==> src/rtl/dda_cmd_sequencer.sv <==
// dda_cmd_sequencer
// Buffers host velocity segments in a small FIFO and replays each one into the
// DDA pulse generator's 4-word buffer through the Nx/WR strobe handshake. The
// replay is throttled by Flag_full. An abort flushes all queued motion and
// pulses LS so the DDA also discards its buffered words.
//
// Ports
//   clk, rst_n        system clock shared with the DDA, async active-low reset
//   cmd_valid/ready   host push handshake for {cmd_vel, cmd_rep}
//   cmd_vel[7:0]      DDA word: bit 7 direction, bits 6:0 magnitude
//   cmd_rep[7:0]      DDA periods to repeat the word (0 behaves as 1)
//   start, abort      one-cycle pulses that set / clear the run flag
//   Flag_full         DDA buffer holds 4 words
//   Nx[7:0], WR, LS   word, write strobe and buffer clear to the DDA
//   busy              sequencer active or FIFO not empty
//   fifo_count        occupied FIFO entries
//   words_sent[15:0]  WR rising edges issued, wraps, cleared only by reset
//
// state     | meaning
// ----------+---------------------------------------------------------------
// IDLE      | nothing in flight; waits for run with a queued segment
// FETCH     | pops the FIFO head, loads Nx and the repeat count
// SETUP     | holds Nx until the DDA has room and run is set
// STROBE_HI | WR high for WR_HIGH cycles
// STROBE_LO | WR low for WR_LOW cycles, then next repeat / segment / idle
// ABORT     | LS high for LS_CYCLES cycles with FIFO and segment flushed

module dda_cmd_sequencer #(
  parameter int unsigned FIFO_DEPTH = 8,
  parameter int unsigned WR_HIGH    = 2,
  parameter int unsigned WR_LOW     = 2,
  parameter int unsigned LS_CYCLES  = 2,
  localparam int unsigned AW        = $clog2(FIFO_DEPTH),
  localparam int unsigned CW        = AW + 1
) (
  input  logic          clk,
  input  logic          rst_n,
  input  logic          cmd_valid,
  output logic          cmd_ready,
  input  logic [7:0]    cmd_vel,
  input  logic [7:0]    cmd_rep,
  input  logic          start,
  input  logic          abort,
  input  logic          Flag_full,
  output logic [7:0]    Nx,
  output logic          WR,
  output logic          LS,
  output logic          busy,
  output logic [CW-1:0] fifo_count,
  output logic [15:0]   words_sent
);

  typedef enum logic [2:0] {
    S_IDLE,
    S_FETCH,
    S_SETUP,
    S_STROBE_HI,
    S_STROBE_LO,
    S_ABORT
  } state_e;

  state_e        state_q, state_d;
  logic          run_q, run_d;
  logic [AW-1:0] wr_ptr_q, wr_ptr_d;
  logic [AW-1:0] rd_ptr_q, rd_ptr_d;
  logic [CW-1:0] count_q, count_d;
  logic [7:0]    rem_q, rem_d;
  logic [7:0]    tmr_q, tmr_d;
  logic [7:0]    nx_q, nx_d;
  logic          wr_q, wr_d;
  logic          ls_q, ls_d;
  logic [15:0]   words_q, words_d;

  logic [15:0]   mem_q [FIFO_DEPTH];
  logic          push;
  logic          pop;
  logic [7:0]    head_vel;
  logic [7:0]    head_rep;

  assign head_vel = mem_q[rd_ptr_q][15:8];
  assign head_rep = mem_q[rd_ptr_q][7:0];

  // Full blocks the push even when FETCH pops in the same cycle.
  assign cmd_ready = (count_q < CW'(FIFO_DEPTH)) && (state_q != S_ABORT);
  assign push      = cmd_valid && cmd_ready && !abort;

  assign busy       = (state_q != S_IDLE) || (count_q != '0);
  assign Nx         = nx_q;
  assign WR         = wr_q;
  assign LS         = ls_q;
  assign fifo_count = count_q;
  assign words_sent = words_q;

  always_comb begin
    state_d = state_q;
    tmr_d   = tmr_q;
    rem_d   = rem_q;
    nx_d    = nx_q;
    pop     = 1'b0;
    run_d   = run_q;

    if (abort) begin
      run_d = 1'b0;
    end else if (start) begin
      run_d = 1'b1;
    end

    case (state_q)
      S_IDLE: begin
        if (run_q && (count_q != '0)) begin
          state_d = S_FETCH;
        end
      end
      S_FETCH: begin
        pop     = 1'b1;
        nx_d    = head_vel;
        rem_d   = (head_rep == 8'd0) ? 8'd1 : head_rep;
        state_d = S_SETUP;
      end
      S_SETUP: begin
        if (!Flag_full && run_q) begin
          state_d = S_STROBE_HI;
          tmr_d   = 8'(WR_HIGH - 1);
        end
      end
      S_STROBE_HI: begin
        if (tmr_q == 8'd0) begin
          state_d = S_STROBE_LO;
          tmr_d   = 8'(WR_LOW - 1);
        end else begin
          tmr_d = tmr_q - 8'd1;
        end
      end
      S_STROBE_LO: begin
        if (tmr_q == 8'd0) begin
          rem_d = rem_q - 8'd1;
          if (rem_d != 8'd0) begin
            state_d = S_SETUP;
          end else if (run_q && (count_q != '0)) begin
            state_d = S_FETCH;
          end else begin
            state_d = S_IDLE;
          end
        end else begin
          tmr_d = tmr_q - 8'd1;
        end
      end
      S_ABORT: begin
        if (tmr_q == 8'd0) begin
          state_d = S_IDLE;
        end else begin
          tmr_d = tmr_q - 8'd1;
        end
      end
      default: state_d = S_IDLE;
    endcase

    // Abort overrides everything, including a pop in FETCH; a repeat abort
    // while already aborting restarts the LS count.
    if (abort) begin
      state_d = S_ABORT;
      tmr_d   = 8'(LS_CYCLES - 1);
      rem_d   = 8'd0;
      nx_d    = 8'd0;
      pop     = 1'b0;
    end
  end

  always_comb begin
    wr_ptr_d = wr_ptr_q;
    rd_ptr_d = rd_ptr_q;
    count_d  = count_q;
    if (abort) begin
      wr_ptr_d = '0;
      rd_ptr_d = '0;
      count_d  = '0;
    end else begin
      if (push) wr_ptr_d = wr_ptr_q + AW'(1);
      if (pop)  rd_ptr_d = rd_ptr_q + AW'(1);
      case ({push, pop})
        2'b10:   count_d = count_q + CW'(1);
        2'b01:   count_d = count_q - CW'(1);
        default: count_d = count_q;
      endcase
    end
  end

  // Strobes are registered copies of the next state so they switch on the
  // same edge as the state, which truncates WR immediately on abort.
  assign wr_d    = (state_d == S_STROBE_HI);
  assign ls_d    = (state_d == S_ABORT);
  assign words_d = words_q + 16'((state_d == S_STROBE_HI) && (state_q != S_STROBE_HI));

  always_ff @(posedge clk or negedge rst_n) begin
    if (!rst_n) begin
      state_q  <= S_IDLE;
      run_q    <= 1'b0;
      wr_ptr_q <= '0;
      rd_ptr_q <= '0;
      count_q  <= '0;
      rem_q    <= 8'd0;
      tmr_q    <= 8'd0;
      nx_q     <= 8'd0;
      wr_q     <= 1'b0;
      ls_q     <= 1'b0;
      words_q  <= 16'd0;
    end else begin
      state_q  <= state_d;
      run_q    <= run_d;
      wr_ptr_q <= wr_ptr_d;
      rd_ptr_q <= rd_ptr_d;
      count_q  <= count_d;
      rem_q    <= rem_d;
      tmr_q    <= tmr_d;
      nx_q     <= nx_d;
      wr_q     <= wr_d;
      ls_q     <= ls_d;
      words_q  <= words_d;
    end
  end

  // Storage has no reset; stale entries are unreachable once the pointers clear.
  always_ff @(posedge clk) begin
    if (push) begin
      mem_q[wr_ptr_q] <= {cmd_vel, cmd_rep};
    end
  end

endmodule

==> config.mk <==
export PLATFORM = asap7
export DESIGN_NAME = dda_cmd_sequencer
export DESIGN_NICKNAME = d
export VERILOG_FILES = /design/src/rtl/dda_cmd_sequencer.sv
export SDC_FILE = /design/constraint.sdc
export NUM_CORES = 1
export LEC_CHECK = 0
export BUFFER_PORTS_ARGS = -buffer_cell BUFx2_ASAP7_75t_R
export CORE_MARGIN = 2
export CORE_UTILIZATION = 35
export CORNER = BC
export DETAILED_ROUTE_END_ITERATION = 8
export SETUP_SLACK_MARGIN = 30.0
export SYNTH_ARGS = -nofsm -noshare
export SYNTH_HDL_FRONTEND = slang
export SYNTH_SLANG_ARGS = --single-unit
==> constraint.sdc <==
# times in ps, capacitances in fF
create_clock -name clk -period 300 [get_ports clk]
set_input_delay 15 -clock clk [delete_from_list [all_inputs] [get_ports clk]]
set_output_delay 15 -clock clk [all_outputs]
set_load 2 [all_outputs]
After elaboration in Yosys (flattened, before gate mapping). Memories as Yosys holds them, arrays and structs flattened. Cells that the tools add are included.

Register bits: 56. RAM bits: 128. Input bits: 22. Output and inout bits: 32. Word-level logic and storage cells: 91. Memories kept: 1.

Memories: mem_q (depth 8, width 16, rd ports 1, clocked after memory_dff 0, write ports 1, line 74) `logic [15:0] mem_q [FIFO_DEPTH];`.

$add $sub $neg: 7. Magnitude comparators: 1. Eq/ne operators: 14. Mux-type cells: 32. Reductions and logical operators: 25.

Operators with widths (count): 8-bit 2-to-1 mux (9); 3-bit 2-to-1 mux (10); 8-bit one-hot mux with 3 select lines (1); 3-bit one-hot mux with 6 select lines (1); 16-bit by 1-bit adder with 16-bit output (1); 8-bit zero test (2); 8-bit one-hot mux with 2 select lines (1); 8-bit by 1-bit subtractor with 8-bit output, second input constant (2); 3-bit inequality test, second input constant (4); 3-bit by 2-bit == test with 1-bit output, second input constant (3); 3-bit == test, second input constant (3); 3-bit nonzero test (3); 4-bit one-hot mux with 2 select lines (1); 2-bit nonzero test (4); 4-bit nonzero test (2); 8-bit nonzero test (1); 1-bit 2-to-1 mux (7); 3-bit by 1-bit adder with 3-bit output, second input constant (2); 1-bit logical AND (6); 4-bit by 1-bit adder with 4-bit output, second input constant (1); 4-bit < comparator, second input constant (1); 4-bit 2-to-1 mux (1); 4-bit by 1-bit subtractor with 4-bit output, second input constant (1); 3-bit by 1-bit == test with 1-bit output, second input constant (1); other kinds (10) (11).

Depth between registers and ports, before layout. Gate-level depths: netlist of run 1.

Depth after elaboration: 10. Depth in mapped cells: 11. Depth with buffers taken out: 10.

Worst setup path after synthesis of run 1. No wires, ideal clock.

Kind: reg-to-reg. Start point: register state_q[2]. End point: register count_q[3], in the netlist fifo_count[3]. Library setup time: 14.7 ps. Data arrival time: 248.4 ps. Required time: 285.3 ps. Slack: 36.9 ps. Stages on the path, launching flop included: 12. Buffers on the path: 1. Period minus slack after synthesis: 263.1 ps. Path through: DFFASRHQNx1 -> BUFx2 -> AND2x2 -> AND2x2 -> AND3x1 -> FAx1 -> INVx1 -> FAx1 -> INVx1 -> AND3x1 -> OA21x2 -> OA21x2.

Cells in the longest elaborated chain, start to end: 7. Elaborated cells between the ends (all ways): 12. Classes of those cells: eq/ne (4); mux (4); reduce/logical (4).

RTL lines: from (decl) (line 62) `state_e state_q, state_d;`; from (signal assigned) (line 208) `state_q <= state_d;`; 3-bit inequality test (line 84) `assign cmd_ready = (count_q < CW'(FIFO_DEPTH)) && (state_q != S_ABORT);`; 1-bit logical AND (line 84); 1-bit logical AND (2 in series) (line 85) `assign push = cmd_valid && cmd_ready && !abort;`; 2-bit by 1-bit == test with 1-bit output or 2-bit == test (tied branches) (line 180) `case ({push, pop})`; 4-bit one-hot mux with 2 select lines (line 180); 4-bit 2-to-1 mux (line 173) `if (abort) begin`; to (signal assigned) (line 212) `count_q <= count_d;`; to (decl) (line 66) `logic [CW-1:0] count_q, count_d;`.

Parallel ways exist; a longest one is shown, timed or not. A chain may end at the register's enable or synchronous reset.

Final worst setup path of run 1.
Start point: register tmr_q[0]. End point: register words_q[9], in the netlist words_sent[9].

Cells in the longest elaborated chain, start to end: 7. Elaborated cells between the ends (all ways): 9. Classes of those cells: add/sub (1); eq/ne (1); mux (5); reduce/logical (2).

RTL lines: from (decl) (line 68) `logic [7:0] tmr_q, tmr_d;`; from (signal assigned) (line 214) `tmr_q <= tmr_d;`; 8-bit zero test (*) (line 127, 135, 149); 3-bit 2-to-1 mux, on equally long branches (line 149, 127, 135); 3-bit one-hot mux with 6 select lines (*) (line 108) `case (state_q)`; 3-bit 2-to-1 mux (*) (line 160) `if (abort) begin`; 3-bit by 2-bit == test with 1-bit output (*) (line 192) `assign words_d = words_q + 16'((state_d == S_STROBE_HI) && (state_q != S_STROBE_HI));`; 1-bit logical AND (*) (line 192); 16-bit by 1-bit adder with 16-bit output (*) (line 192); net words_d[9] (line 72) `logic [15:0] words_q, words_d;`; to (signal assigned) (line 218) `words_q <= words_d;`; to (decl) (line 72).

The timed path passes the listed nets; every way through them passes the cells marked *.

==> results of run 1 <==
## cells in the mapped netlist (all sizes together) (4+ instances only)
cell type  instances  share of area [%]
AND2              22                1.4
AND3              30                2.0
AND4               9               0.70
AND5              11                1.1
AO21              88                5.8
AO22               6               0.59
AO33               7               0.77
AOI21              8               0.70
AOI211             5               0.66
BUF               59                3.6
DFFASRHQN         56                 16
DFFHQN           128                 28
INV              109                3.7
NAND2            164                 11
NOR2              78                5.1
OA21              78                6.0
OA211             48                4.2
OAI21              8               0.70
OAI22              9               0.99
OR2                4               0.26
OR3               41                2.7
OR4                4               0.31
XNOR2             21                2.6
## power breakdown
part	internal [mW]	leakage (nW)	switching, mW
clock	0.408	5.18	0.427
sequential	1.27	23.1	0.218
combinational	0.788	65.6	0.716
## kinds of logic (layout without fill, tap and decap cells)
| kind of cell | Yosys count | in the layout | synth area share [%] |
|---|---|---|---|
| other | 1 | 56 | 0.0329 |
| adder cells (fa/ha/maj) | 2 | 2 | 0.307 |
| flip-flops | 184 | 184 | 44.0 |
| AND/OR/NAND/NOR | 364 | 364 | 24.6 |
| AO/OA/AOI/OAI | 263 | 263 | 21.2 |
| buffers and inverters | 168 | 292 | 7.31 |
| XOR/XNOR | 21 | 21 | 2.56 |
## cell usage in the layout, fill, tap and decap left out, types with 9 or more instances in the layout
cell	n
NAND2x1	163
BUFx2	128
DFFHQNx1	128
INVx1	104
AO21x1	88
NOR2x1	78
OA21x2	78
DFFASRHQNx1	56
TIEHIx1	56
OA211x2	48
OR3x1	40
AND3x1	30
AND2x2	22
BUFx3	19
XNOR2x2	18
BUFx10	16
AND5x1	10
OAI22x1	9
## registers in the layout (all words and copies together) (netlist names), 3 cells and up
signal	cells
fifo_count	4
wr_ptr_q	3
state_q	3
Nx	8
mem_q	128
tmr_q	8
rem_q	8
rd_ptr_q	3
words_sent	16
## layer usage
metal,share of wire (%),up-vias
M1,-,3609
M2,48,5041
M3,45,338
M4,6.0,30
M5,1.2,0
M6,0,0
M7,0,-
## worst reg2reg max path, stage by stage (launching register included)
cell	delay, ps
DFFASRHQNx1	57
AND5x2	37
AND4x2	35
AND4x1	24
OR3x2	30
AND5x1	42
XNOR2x2	23
## metrics by stage
step	instance area (µm²)	setup slack [ps]	util [%]	total power [mW]	cells
global placement	141	40.4	37.8	2.98	1216
CTS	153	33.9	41.2	3.84	1322
detailed placement	141	37.5	37.8	2.98	1216
global route	154	31.4	41.2	3.96	1324
floorplan	135	36.9	-	2.79	1058
finish	154	39.4	41.2	3.83	1324
## area by class of cell
type                       count  area share (%)
timing repair buffer         151            7.54
multi-input combinational    650            42.1
inverter                     109            3.24
clock inverter                14            2.17
sequential                   184            38.1
tie                           56            1.60
tap                          142            2.70
clock buffer                  18            2.48
## worst max path at each step
stage / start / endpoint / slack [ps] / cells after the start
after global placement: state_q[2] / fifo_count[3] / 40 / 10
after CTS: state_q[2] / fifo_count[3] / 34 / 10
after floorplan: state_q[2] / fifo_count[3] / 37 / 11
final: tmr_q[0] / words_sent[9] / 39 / 6
after global routing: state_q[2] / fifo_count[3] / 31 / 10
after detailed placement: state_q[2] / fifo_count[3] / 37 / 10
## what timing repair did
item                                   4_1_cts  5_1_grt
resized for setup                            0        1
hold buffers                                74        1
setup endpoints to repair                    0        1
setup buffers                                0        1
endpoints found under the hold margin      193        1
==> run metrics, run 1 <==
outcome finished clean; LEAKAGE 93.8 nW; die width 23.5 µm; Async SR Flop Fraction 30.4%; family with the most delay on the worst path simple AND/OR/NAND/NOR gates; sequential area share after synthesis 44.0%; Final setup viols 0; total wire length 2600 µm; largest net degree at the start of global routing 60; CP Capture Type flop; GR Util M4 1.37%; DRT Pass-1 Iters 4; Initial Util 35.7%; Worst Reg-to-Reg Cells 6; min cycle time layout 261 ps; number of synthesized register bits 184; FMAX 3840 MHz; longest individual stage delay on the worst path 57 ps; reg-to-reg endpoint words_sent[9]; Hold Path End mem_q[0][0]; vias in the first global route 8026; Main synth FF type DFFHQNx1; Seq. cell area 58.6 µm²; Crit Path Class reg -> reg; area taken by multi-input logic gates 64.7 µm²; Worst EP required 349 ps; relative slew slack 44.5%; num rows 71; DR vias/cell 6.81; Detailed Route Iter0 Violations 163; drt wl/cell 1.97 µm; Max Cap Viol 0; Max Transition Viols Final 0; Placeable Area 373 µm²; M3 WL 1170 µm; PD cells 24900 nW/µm²; H-tree levels 4; beginning of the worst hold path cmd_rep[0]; Total Die Area 552 µm²; ANT cells 0; Worst setup SP type flop; Final Skew 6.95 ps; CTS tree built; Num CTS Buffers 17; Critical-path top delay cell DFFASRHQNx1; M2 Use GR 14.7%; worst hold stages 5; Worst-path clk slew 18 ps; Tcrit/Tclk final 86.9%; Global Route Usage Sum 5.68%; CP Buf/Inv Count 0; layout cell share with drive strength beyond 1 31.5%; grt peak-use layer M2; HP Class in -> reg; filler cell count 1874; Port Buffer Count 53; Layout Nets 1193; Sink Count 184; global route total overflow 0; chip height 23.5 µm; global-route wire length before repair 4160 µm; Worst Hold Slack 4.50 ps; WL M2 1240 µm; VDD IR max 6.05 mV; HPWL Detailed 1700 µm; Setup TNS Final 0 ps; Slew @ Worst Pin 178 ps; GRT M3 Usage 10.7%; Final ANT Viol Nets 0; Reg-to-Reg Start tmr_q[0]; Gate Count Post-Synth 1003; worst-skew pair later-pin latency 67 ps; Ys Warns 1; r2r setup slk 39 ps; CP cell instances AND5x2 > AND4x2 > AND4x1 > OR3x2 > AND5x1 > XNOR2x2; via count 9018; CP Data Arrival Time 310 ps; GPL Wtd Cong 0.554; clk buf depth 2; CP max FO 19; M4 WL post-DR 157 µm; Fin. Hold Viols 0; post-synthesis cell area 133 µm²; P&R area growth vs syn 15.4%; DRC errors left 0; Unique masters post-synth 44; CTS Root Cell BUFx4; Syn Area/Cell 0.133 µm²; unrepaired setup endpoints after global routing no; # IOs 54
Power figures use the tool's default switching activity.
==> inputs of run 2 (changes only) <==
CORE_UTILIZATION = 61   (was 35)
PLACE_DENSITY = 0.82   (was not set)
==> run 2 against run 1 <==
Against the previous run:
- routed wire length is 6.6% lower
- largest cell class unchanged
- die area is 36% lower
- fmax is 1.0% lower
==> run metrics, run 2 (synthesized netlist as in run 1, its figures left out) <==
H-tree levels 4 (unchanged); min cycle time layout 263 ps (was 261 ps); vias in the first global route 8369 (was 8026); Sink Count 184 (unchanged); HPWL Detailed 1590 µm (was 1700 µm); outcome finished clean (unchanged); CTS tree built (unchanged); Crit Path Class reg -> reg (unchanged); Final Skew 5.69 ps (was 6.95 ps); layout cell share with drive strength beyond 1 31.5% (unchanged); chip height 18.8 µm (was 23.5 µm); Tcrit/Tclk final 87.8% (was 86.9%); LEAKAGE 94.3 nW (was 93.8 nW); worst hold stages 5 (unchanged); P&R area growth vs syn 14.6% (was 15.4%); Max Cap Viol 0 (unchanged); PD cells 25300 nW/µm² (was 24900 nW/µm²); DRT Pass-1 Iters 5 (was 4); Num CTS Buffers 17 (unchanged); max reg flops 128 (unchanged); CP Capture Type flop (unchanged); # IOs 54 (unchanged); Final setup viols 0 (unchanged); commonest non-fill, non-tap cell in the layout NAND2x1 (unchanged); die width 18.8 µm (was 23.5 µm); global route total overflow 0 (unchanged); DRC errors left 0 (unchanged); Max Transition Viols Final 0 (unchanged); via count 9212 (was 9018); pre-CTS WS 33.4 ps (was 37.5 ps); unrepaired setup endpoints after global routing no (unchanged); Worst setup SP type flop (unchanged); Worst EP required 350 ps (was 349 ps); CTS Root Cell BUFx4 (unchanged); Layout Nets 1193 (unchanged); Final ANT Viol Nets 0 (unchanged); VDD IR max 8.73 mV (was 6.05 mV); total wire length 2430 µm (was 2600 µm); Setup TNS Final 0 ps (unchanged); HP Class in -> reg (unchanged); DR vias/cell 7.14 (was 6.81); largest net degree at the start of global routing 57 (was 60); Detailed Route Iter0 Violations 199 (was 163); relative slew slack 43.7% (was 44.5%); GPL Wtd Cong 0.573 (was 0.554); global-route wire length before repair 3990 µm (was 4160 µm); Global Route Usage Sum 8.53% (was 5.68%); Worst Reg-to-Reg Cells 7 (was 6); Initial Util 62.1% (was 35.7%); num rows 54 (was 71); Top reg by flops mem_q (unchanged); worst-skew pair later-pin latency 66 ps (was 67 ps); drt wl/cell 1.89 µm (was 1.97 µm); CP max FO 18 (was 19); Fin. Hold Viols 0 (unchanged); CP Data Arrival Time 313 ps (was 310 ps); Port Buffer Count 53 (unchanged); most frequent cells in the layout NAND2x1 (163), DFFHQNx1 (128), BUFx2 (127) (was NAND2x1 (163), BUFx2 (128), DFFHQNx1 (128)); Total Die Area 352 µm² (was 552 µm²); clk buf depth 2 (unchanged); min setup slack post-route 36.7 ps (was 39.4 ps); FMAX 3800 MHz (was 3840 MHz); Placeable Area 214 µm² (was 373 µm²); Worst-path clk slew 15 ps (was 18 ps); Slew @ Worst Pin 180 ps (was 178 ps); ANT cells 0 (unchanged)
run 2: cell types whose count changed in the layout (fill, tap and decap cells not counted), sizes merged:
cell	delta
BUF	+2
CKINVDC	-2
run 2: layer usage:
layer  routed length [µm]  vias up  GRT usage, %  share of wire (%)
M7                      0        -             0                  0
M6                      0        0             0                  0
M5                     48        0          1.83                2.0
M4                    259       48          2.09                 11
M3                   1180      544          17.0                 49
M2                    944     5011          20.6                 39
M1                      -     3609             -                  -
run 2: final cells by class:
cell class,count,area [µm²]
multi-input cells,650,64.7
fillers,1111,61.6
flip-flops and latches,184,58.6
repair buffers,151,11.5
inverters,109,4.97
clock buffers,20,4.48
well taps,108,3.15
clock inverters,12,2.65
tie cells,56,2.45
run 2: worst paths after layout:
check	end	from	slack (ps)
max	words_sent[11]	state_q[1]	37
min	mem_q[2][3]	cmd_rep[3]	8
max reg2reg	words_sent[11]	state_q[1]	37
min reg2reg	Nx[0]	Nx[0]	40
max in group asynchronous	rem_q[2]	rst_n	251
min in group asynchronous	fifo_count[0]	rst_n	9
run 2: repair_timing:
action,in CTS,in global routing
endpoints found under the hold margin,192,3
setup buffers,0,1
hold buffers,72,2
resized for setup,0,1
setup endpoints to repair,0,1
run 2: per-stage QoR:
stage                     cell area, µm²  utilization (%)  total power, mW  hold WS (ps)  instances
after global placement               140             65.3             2.96          31.5       1183
after CTS                            152             71.1             3.86         0.721       1287
after detailed placement             140             65.3             2.97          32.6       1183
after global routing                 153             71.2             3.98          6.59       1290
after floorplan                      135                -             2.79         -1.90       1058
final                                153             71.2             3.86          8.17       1290
run 2: critical path: stages (launching register included):
cell and delay [ps]:
DFFASRHQNx1 46, BUFx3 24, INVx3 12, OR3x1 40
OR4x1 37, NAND2x2 26, AND5x1 36, XNOR2x2 23
run 2: power breakdown:
group | switching, mW | internal [mW]
Sequential | 0.222 | 1.27
Combinational | 0.713 | 0.784
Clock | 0.405 | 0.463
==> inputs of run 3 (changes only) <==
CORE_ASPECT_RATIO = 0.6   (was not set)
==> run 3 against run 2 <==
Against the previous run:
- the run now ends with hold timing unresolved
- sequential power is essentially flat
- combinational power about the same
- clock power down 10%
- die area increased by 1.1%
- non-clock buffer count is 3 lower
- design area is 1.8% lower
- cell count down 2.2%
- sequential share of layout area grew 0.72 points
- first-iteration DRC count up 34%
- register-to-register slack better by 4 ps
- worst hold slack got worse by 14 ps
==> run metrics, run 3 (synthesized netlist as in run 1, its figures left out) <==
Max Cap Viol 0 (unchanged); M3 WL 1150 µm (was 1180 µm); die width 23.1 µm (was 18.8 µm); filler cell count 1128 (was 1111); Worst setup SP type flop (unchanged); Final setup viols 0 (unchanged); H-tree levels 4 (unchanged); Setup TNS Final 0 ps (unchanged); HPWL Detailed 1690 µm (was 1590 µm); Worst Reg-to-Reg Cells 6 (was 7); CP Capture Type flop (unchanged); via count 9279 (was 9212); clk buf depth 2 (unchanged); reg-to-reg endpoint words_sent[12] (was words_sent[11]); DR vias/cell 7.36 (was 7.14); Reg-to-Reg Start tmr_q[0] (was state_q[1]); min setup slack post-route 41.2 ps (was 36.7 ps); global route total overflow 0 (unchanged); drt wl/cell 2.05 µm (was 1.89 µm); min cycle time layout 259 ps (was 263 ps); WL M2 1050 µm (was 944 µm); Critical Path Source tmr_q[0] (was state_q[1]); final std cells w/o fill 1261 (was 1290); chip height 15.4 µm (was 18.8 µm); largest net degree at the start of global routing 60 (was 57); CTS tree built (unchanged); Fin. Hold Viols 11 (was 0); worst-skew pair later-pin latency 64 ps (was 66 ps); pre-CTS WS 41.6 ps (was 33.4 ps); Total Die Area 356 µm² (was 352 µm²); Port Buffer Count 53 (unchanged); CP max FO 19 (was 18); Detailed Route Iter0 Violations 266 (was 199); CTS Root Cell BUFx4 (unchanged); layout cell share with drive strength beyond 1 31.2% (was 31.5%); HP Class in -> async (was in -> reg); VDD IR max 9.58 mV (was 8.73 mV); Final ANT Viol Nets 0 (unchanged); vias in the first global route 8072 (was 8369); Layout Nets 1190 (was 1193); Worst Hold Slack -6.30 ps (was 8.17 ps); total power 3.80 mW (was 3.86 mW); Num CTS Buffers 17 (unchanged); LEAKAGE 92.8 nW (was 94.3 nW); Worst EP required 350 ps (about the same); Final Skew 4.25 ps (was 5.69 ps); global-route wire length before repair 4100 µm (was 3990 µm); CP endpoint words_sent[12] (was words_sent[11]); most frequent cells in the layout NAND2x1 (163), DFFHQNx1 (128), BUFx2 (127) (unchanged); FMAX 3860 MHz (was 3800 MHz); PD cells 25400 nW/µm² (was 25300 nW/µm²); r2r setup slk 41 ps (was 37 ps); Top reg by flops mem_q (unchanged); # IOs 54 (unchanged); placed cells 1155 (was 1183); GPL Wtd Cong 0.564 (was 0.573); Sink Count 184 (unchanged); Max Transition Viols Final 0 (unchanged); unrepaired setup endpoints after global routing no (unchanged); Crit Path Class reg -> reg (unchanged); DRC errors left 0 (unchanged); num rows 41 (was 54); M4 WL post-DR 317 µm (was 259 µm); total wire length 2580 µm (was 2430 µm); DRT Pass-1 Iters 6 (was 5); Tcrit/Tclk final 86.3% (was 87.8%); outcome finished, violations left (was finished clean); CP Data Arrival Time 309 ps (was 313 ps); relative slew slack 33.9% (was 43.7%); Worst-path clk slew 13 ps (was 15 ps); P&R area growth vs syn 12.5% (was 14.6%); ANT cells 0 (unchanged); failing checks hold timing; Slew @ Worst Pin 211 ps (was 180 ps); commonest non-fill, non-tap cell in the layout NAND2x1 (unchanged); Global Route Usage Sum 8.70% (was 8.53%); Initial Util 63.2% (was 62.1%); Placeable Area 210 µm² (was 214 µm²); max reg flops 128 (unchanged)
==> run 3: final cells by class <==
cell class / count / area [µm²] / share of cell area (%)
Clock buffer: 20 / 3.99 / 2.67
Tap cell: 82 / 2.39 / 1.60
Tie cell: 56 / 2.45 / 1.64
Inverter: 109 / 4.96 / 3.31
Multi-Input combinational cell: 650 / 64.7 / 43.2
Clock inverter: 12 / 1.34 / 0.896
Timing Repair Buffer: 148 / 11.3 / 7.54
Sequential cell: 184 / 58.6 / 39.1
==> run 3: per-stage QoR <==
| step | utilization, % | hold slack [ps] | area [µm²] |
|---|---|---|---|
| final | 71.1 | -6.30 | 150 |
| after global routing | 71.1 | 0.141 | 150 |
| after CTS | 71.1 | 0.928 | 150 |
| after detailed placement | 66.0 | 31.6 | 139 |
| after global placement | 66.0 | 31.6 | 139 |
| after floorplan | - | -1.90 | 135 |
==> run 3: routing by layer <==
metal | global-route usage [%] | part of all wire [%] | vias up
M7 | 0 | 0 | -
M6 | 0 | 0 | 0
M5 | 1.88 | 2.4 | 0
M4 | 2.18 | 12 | 76
M3 | 15.7 | 45 | 588
M2 | 22.9 | 41 | 5011
M1 | - | - | 3604
==> run 3: power by group <==
group | internal (mW) | switching [mW]
clock network | 0.399 | 0.378
logic | 0.792 | 0.730
registers | 1.27 | 0.225
total | 2.46 | 1.33
==> run 3: how the worst min path moves through the flow <==
stage          start       end  slack, ps  cells past startpoint
2_1_floorplan  rst_n        LS         -2                      0
3_3_place_gp   start     run_q         32                      2
3_5_place_dp   start     run_q         32                      2
4_1_cts        rst_n  tmr_q[6]        0.9                      2
5_1_grt        rst_n  tmr_q[6]        0.1                      2
6_report       rst_n  tmr_q[6]         -6                      2
==> run 3: repair_timing <==
action                                  CTS  global route
endpoints found under the setup margin    0             1
resized for setup                         0             0
hold endpoints to repair                197             0
hold buffers                             73             0
setup buffers                             0             1
==> run 3: critical path, stage by stage, from the launching register on <==
cell,delay (ps)
DFFASRHQNx1,57
AND5x2,36
AND4x2,34
AND4x1,23
OR3x2,29
AND5x1,36
XNOR2x2,22
